`config.mk`:
```
export PLATFORM = ihp-sg13g2
export DESIGN_NAME = imem_uart_loader
export DESIGN_NICKNAME = d
export VERILOG_FILES = /design/src/rtl/imem_uart_loader.sv
export SDC_FILE = /design/constraint.sdc
export NUM_CORES = 1
export LEC_CHECK = 0
export BUFFER_PORTS_ARGS = -buffer_cell sg13g2_buf_2
export CORE_MARGIN = 17
export CORE_UTILIZATION = 60
export DETAILED_ROUTE_END_ITERATION = 10
export PLACE_DENSITY = 0.84
export SETUP_SLACK_MARGIN = 0.05
export SYNTH_ARGS = -nofsm -noshare
export SYNTH_HDL_FRONTEND = slang
export SYNTH_SLANG_ARGS = --single-unit
```
`constraint.sdc`:
```
create_clock -name clk -period 2.7 [get_ports clk]
set_input_delay 0.135 -clock clk [delete_from_list [all_inputs] [get_ports clk]]
set_output_delay 0.135 -clock clk [all_outputs]
set_load 0.005 [all_outputs]
```
`src/rtl/imem_uart_loader.sv`:
```
// rtl/imem_uart_loader.sv - UART-fed instruction RAM loader with length header, XOR check and timeout
module imem_uart_loader #(
    parameter int MEM_WORDS = 160,
    parameter int TIMEOUT   = 1000000,
    parameter int CNT_W     = 16
) (
    input  logic        clk,
    input  logic        reset_n,
    input  logic        start,
    input  logic        rx_valid,
    input  logic [7:0]  rx_data,
    output logic        wr_en,
    output logic [30:0] wr_addr,
    output logic [31:0] wr_data,
    output logic        cpu_hold,
    output logic        busy,
    output logic        done,
    output logic        error,
    output logic [1:0]  err_code
);

    localparam int TO_W = $clog2(TIMEOUT + 1);

    typedef enum logic [2:0] {
        S_IDLE,
        S_LEN,
        S_DATA,
        S_CHK,
        S_DONE,
        S_ERR
    } state_t;

    state_t           state, state_nxt;
    logic [1:0]       err_nxt;
    logic [1:0]       byte_cnt;
    logic [CNT_W-1:0] word_cnt;
    logic [CNT_W-1:0] len;
    logic [7:0]       len_hi;
    logic [7:0]       csum;
    logic [23:0]      shift;
    logic [TO_W-1:0]  to_cnt;

    logic             loading;
    logic             go;
    logic             timed_out;
    logic [CNT_W-1:0] len_val;
    logic             len_bad;
    logic             word_done;
    logic             last_word;

    assign loading   = (state == S_LEN) || (state == S_DATA) || (state == S_CHK);
    assign go        = start && ((state == S_IDLE) || (state == S_DONE) || (state == S_ERR));
    assign timed_out = loading && !rx_valid && (to_cnt == TO_W'(TIMEOUT - 1));
    assign len_val   = CNT_W'({len_hi, rx_data});
    assign len_bad   = (len_val == '0) || (len_val > CNT_W'(MEM_WORDS));
    assign word_done = (state == S_DATA) && rx_valid && (byte_cnt == 2'd3);
    assign last_word = (word_cnt == len - CNT_W'(1));

    assign busy     = loading;
    assign done     = (state == S_DONE);
    assign error    = (state == S_ERR);
    assign cpu_hold = loading || (state == S_ERR);

    // State and error-cause registers
    always_ff @(posedge clk or negedge reset_n) begin
        if (!reset_n) begin
            state    <= S_IDLE;
            err_code <= 2'd0;
        end else begin
            state    <= state_nxt;
            err_code <= err_nxt;
        end
    end

    // Next-state and error-cause selection; timeout overrides byte handling
    always_comb begin
        state_nxt = state;
        err_nxt   = err_code;
        case (state)
            S_IDLE, S_DONE, S_ERR: begin
                if (go) begin
                    state_nxt = S_LEN;
                    err_nxt   = 2'd0;
                end
            end
            S_LEN: begin
                if (timed_out) begin
                    state_nxt = S_ERR;
                    err_nxt   = 2'd2;
                end else if (rx_valid && byte_cnt[0]) begin
                    if (len_bad) begin
                        state_nxt = S_ERR;
                        err_nxt   = 2'd1;
                    end else begin
                        state_nxt = S_DATA;
                    end
                end
            end
            S_DATA: begin
                if (timed_out) begin
                    state_nxt = S_ERR;
                    err_nxt   = 2'd2;
                end else if (word_done && last_word) begin
                    state_nxt = S_CHK;
                end
            end
            S_CHK: begin
                if (timed_out) begin
                    state_nxt = S_ERR;
                    err_nxt   = 2'd2;
                end else if (rx_valid) begin
                    if (rx_data == csum) begin
                        state_nxt = S_DONE;
                    end else begin
                        state_nxt = S_ERR;
                        err_nxt   = 2'd3;
                    end
                end
            end
            default: begin
                state_nxt = S_IDLE;
                err_nxt   = 2'd0;
            end
        endcase
    end

    // Byte assembly, counters, checksum, idle timer and the write port
    always_ff @(posedge clk or negedge reset_n) begin
        if (!reset_n) begin
            byte_cnt <= 2'd0;
            word_cnt <= '0;
            len      <= '0;
            len_hi   <= 8'd0;
            csum     <= 8'd0;
            shift    <= 24'd0;
            to_cnt   <= '0;
            wr_en    <= 1'b0;
            wr_addr  <= 31'd0;
            wr_data  <= 32'd0;
        end else begin
            wr_en <= word_done;
            if (word_done) begin
                wr_addr <= {{(31 - CNT_W - 2){1'b0}}, word_cnt, 2'b00};
                wr_data <= {shift, rx_data};
            end
            if (go) begin
                byte_cnt <= 2'd0;
                word_cnt <= '0;
                len_hi   <= 8'd0;
                csum     <= 8'd0;
                to_cnt   <= '0;
            end else if (loading) begin
                to_cnt <= rx_valid ? '0 : to_cnt + TO_W'(1);
                if (rx_valid) begin
                    if (state == S_LEN) begin
                        if (!byte_cnt[0]) begin
                            len_hi   <= rx_data;
                            byte_cnt <= 2'd1;
                        end else begin
                            len      <= len_val;
                            byte_cnt <= 2'd0;
                        end
                    end else if (state == S_DATA) begin
                        shift    <= {shift[15:0], rx_data};
                        csum     <= csum ^ rx_data;
                        byte_cnt <= byte_cnt + 2'd1;
                        if (byte_cnt == 2'd3) begin
                            word_cnt <= word_cnt + CNT_W'(1);
                        end
                    end
                end
            end
        end
    end

endmodule

```
Word level (Yosys, flattened, before mapping):

Cells that the tools add are included.

* reductions and logical operators: 31
* add/subtract/negate cells: 4
* bitwise gates (word level): 3
* $lt $le $gt $ge: 1
* muxes and demuxes: 44
* equality and inequality tests: 18

Operators by type and width (count)
* $mux 16: 6
* $mux 8: 10
* $mux 20: 3
* $mux 2: 13
* $mux 3: 8
* $add 20x1->20 const B: 1
* $eq 20x20->1 const B: 1
* $add 16x1->16 const B: 1
* $eq 16x16->1: 1
* $gt 16x8->1 const B: 1
* $logic_not 16->1: 1
* $sub 16x1->16 const B: 1
* $reduce_and 5->1: 3
* $pmux 3 s4: 1
* $reduce_and 4->1: 3
* $reduce_bool 2->1: 5
* $ne 3x3->1 const B: 3
* $eq 8x8->1: 1
* $pmux 2 s4: 1
* $xor 8x8->8: 1
* $logic_and 1x1->1: 7
* $eq 3x2->1 const B: 2
* $eq 3x3->1 const B: 2
* $logic_or 1x1->1: 6
* other kinds (14): 19

* input port bits: 12
* flip-flop bits (word level): 148
* output and inout port bits: 70
* logic and storage cells: 113

Depth between registers and ports, before layout:

* depth in word-level cells: 7
* gate-level depth with buffers: 10
* gate-level depth less buffers: 7

Worst setup path after synthesis:

OpenSTA, ideal clock, no wires.

* path type: register -> register
* start: reg len[0]
* end: reg state[0]
* path buffers: 2
* slack: 1.226 ns
* required time: 2.573 ns
* period minus slack after synthesis: 1.474 ns
* arrival time: 1.347 ns
* stages on the path, launching flop included: 10
* setup time: 0.127 ns
* cells stage by stage: dfrbpq_1 buf_4 or4_1 buf_1 nor4_1 mux2_1 mux2_1 o21ai_1 nand4_1 a22oi_1

* word-level cells in the longest chain between the ends: 5

Ends and longest elaborated chain
* start: declaration: RTL line 37 `logic [CNT_W-1:0] len;`
* start signal: assignment: RTL line 160 `len <= len_val;`
* $sub 16x1->16: RTL line 57 `assign last_word = (word_cnt == len - CNT_W'(1));`
* $eq 16x16->1: RTL line 57
* $logic_and 1x1->1: RTL line 103 `end else if (word_done && last_word) begin`
* $ne 3x2->1 (no source line)
* $reduce_and 4->1 (no source line)
* end signal: assignment: RTL line 70 `state <= state_nxt;`
* end: declaration: RTL line 33 `state_t state, state_nxt;`

Every way passes these cells.
A chain may end at the register's enable or synchronous reset.

Final worst setup path:

* start: reg byte_cnt[0]
* end: reg wr_data[23]

* word-level cells in the longest chain between the ends: 2

Ends and longest elaborated chain
* start: declaration: RTL line 35 `logic [1:0] byte_cnt;`
* start signal: assignment: RTL line 166 `byte_cnt <= byte_cnt + 2'd1;`
* $eq 2x2->1: RTL line 56 `assign word_done = (state == S_DATA) && rx_valid && (byte_cnt == 2'd3);`
* $logic_and 1x1->1: RTL line 56
* end signal: assignment: RTL line 144 `wr_data <= {shift, rx_data};`
* end: declaration: RTL line 14 `output logic [31:0] wr_data,`

Every way passes these cells.

==> run metrics <==
largest net degree at the start of global routing=17; TAP cells=0; crit path from=byte_cnt[0]; Lkg Pwr=490.5 nW; Slew Viols, Final=0; DP HPWL=16.28 mm; Worst Hold Launch=rx_data[0]; area added between synthesis and finish=16.62%; max-fanout violation count=1; layout cell share with drive strength beyond 1=14.78%; initial core utilization=61.50%; sequential fraction of the synthesis area=56.25%; Initial DRC Count=279; number of buffers created by CTS=49; CP delay by family, top=buffers and inverters; setup TNS after final layout=0 ns; Top FF cell, synth=dfrbpq_1; Bufs on Longest Clock Path=3; I/O pin count=82; initial antenna violation count=0; DP Area=13450 sq um; Row Count=38; Max Freq=507.3 MHz; Worst Slack Setup Final=0.7290 ns; hold_buf cts=1; worst skew pair latency=0.37 ns; Finished Cell Area=15030 sq um; most common cell in the synthesized netlist=dfrbpq_1; antenna diode count=0; outcome=finished, violations left; Crit-path slowest cell=nor2_1; DP Worst Slack=0.8080 ns; routed len/inst=28.37 microns; worst hold path class=input port to flop; Avg Cell Area, Syn=19.04 sq um; Synth Register Bits=148; reg-to-reg startpoint=byte_cnt[0]; vias in the first global route=5497; CP max stage delay=0.40 ns; RSZ-0062 raised after global routing=no; top-area cell type share of the netlist area=56.25%; final hold vios=0; H-tree depth=5; post-CTS setup buffer count=0; clock slew at reported path FFs=0.03 ns; Worst Path Max Fanout=8; CTS tree=done; cell count after synthesis=677; Most Frequent Cell on Critical Path=buf_1; DRT Pass-1 Iters=5; total grt overflow=0; Critical Path Sink Type=flop; core area=20960 sq um; Vias=5324; final wirelength=23.04 mm; post-CTS sizing=0; die span in x=180.6 microns; Final Setup Violations=0; worst slew pin tran=0.4609 ns; CP Data Required Time=2.94 ns; ranking of synthesized cells by area=dfrbpq_1, mux2_1, o21ai_1, nor2_1, xnor2_1; CTS Root Cell=buf_8; Final ANT Viol Nets=0; full die area=32610 sq um; commonest cells in the synthesized netlist=dfrbpq_1, mux2_1, nor2_1; clk sinks=148; DRC Markers=0; worst path cell trace=nand3b_1 > nor2_1 > buf_1 > buf_1 > buf_1 > mux2_1; Cell Area, Synth=12890 sq um; Layout Skew=0.008399 ns; first-pass GRT wire length=37.45 mm; failing checks=max-fanout violations; Synth warnings=1; CP arrival=2.22 ns; VDD IR max=6.074 mV; Tmin final=1.971 ns; max_cap viols=0; Final GP Congestion=0.5150; P per Cell Area=489.7 nW/um^2; Bufs and invs on worst path=3; Yosys cell types=33; vias per cell=6.557; Total GRT Usage=9.695%; crit path launch type=flop; Die Ht=180.6 microns; Nets=814; Setup CP Type=flop to flop; period utilization=73.00%; Slew headroom=81.62%; Port Buf Inserts=66; Synth area leader=dfrbpq_1
[power by group]
group | internal, mW | total (mW) | switching (mW)
logic | 0.461 | 1.03 | 0.566
clock network | 1.77 | 2.54 | 0.770
registers | 3.55 | 3.80 | 0.244
total | 5.78 | 7.36 | 1.58
[cell type report]
class / instances / area (sq um)
sequential: 148 / 7250
fill: 849 / 5928
multi-input combinational: 439 / 4942
clock buffer: 49 / 1504
timing repair buffer: 121 / 1009
inverter: 28 / 152.4
tie: 15 / 108.9
clock inverter: 12 / 65.32
[logic make-up (layout without fill, tap and decap cells)]
family,after synthesis,count (layout),share of synthesized area [%]
and+or+nand+nor,221,221,15.06
DFF,148,148,56.25
other,1,15,0.05631
xor gates and xnor gates,55,55,6.194
muxes,75,75,10.56
AOI/OAI and AO/OA,88,88,6.530
buffers and inverters,89,210,5.349
[flip-flops by register name, summed over array words and instances (netlist names)]
register,flops
byte_cnt,2
csum,8
err_code,2
len,16
len_hi,8
shift,24
state,3
to_cnt,20
word_cnt,16
wr_addr,16
wr_data,32
wr_en,1
[cells in the final DEF (no fill, tap or decap)]
master	n
dfrbpq_1	148
mux2_1	75
nor2_1	67
buf_2	67
o21ai_1	60
nand2_1	54
buf_1	53
inv_1	40
buf_8	33
xnor2_1	29
xor2_1	26
nand3_1	19
nor3_1	16
buf_16	16
a21oi_1	15
tielo	15
nand4_1	11
nor4_1	10
nand2b_1	7
nand3b_1	6
and2_1	6
a22oi_1	6
and3_1	5
nor2b_1	4
a221oi_1	4
or4_1	3
or2_1	3
or3_1	3
and4_1	3
a21o_1	3
nor4_2	2
nor2_2	1
nor3_2	1
dlygate4sd3_1	1
[path summary, 6_finish.rpt]
check                                    end  slack, ns  depth (start not counted)
worst max-delay path             wr_data[23]       0.73                          6
worst min-delay path               len_hi[0]       0.01                          3
worst max register to register   wr_data[23]       0.73                          6
worst min register to register     shift[11]       0.31                          2
max in group asynchronous       word_cnt[11]       1.73                          5
min in group asynchronous        wr_data[10]       0.04                          1
[metal layers]
metal	routed length (microns)	part of all wire, %	track usage (%)
Metal3	9503	41	14.02
Metal2	12740	55	26.20
Metal4	788	3.4	0.04116
Metal5	3	0.013	0
[worst min-delay path, stage by stage]
cell,delay [ns]
buf_2,0.11
nand2_1,0.05
o21ai_1,0.04
[through the flow]
stage	instances	power, mW	utilization (%)	hold slack [ns]
final	812	7.361	71.72	0.01243
after global routing	812	7.626	71.72	0.006538
after CTS	812	7.355	71.72	0.003544
after detailed placement	750	4.793	64.15	0.2941
after global placement	750	4.724	64.15	0.2887
after floorplan	691	4.455	-	0.2320
Note: power is estimated with default switching activity, not from simulation.
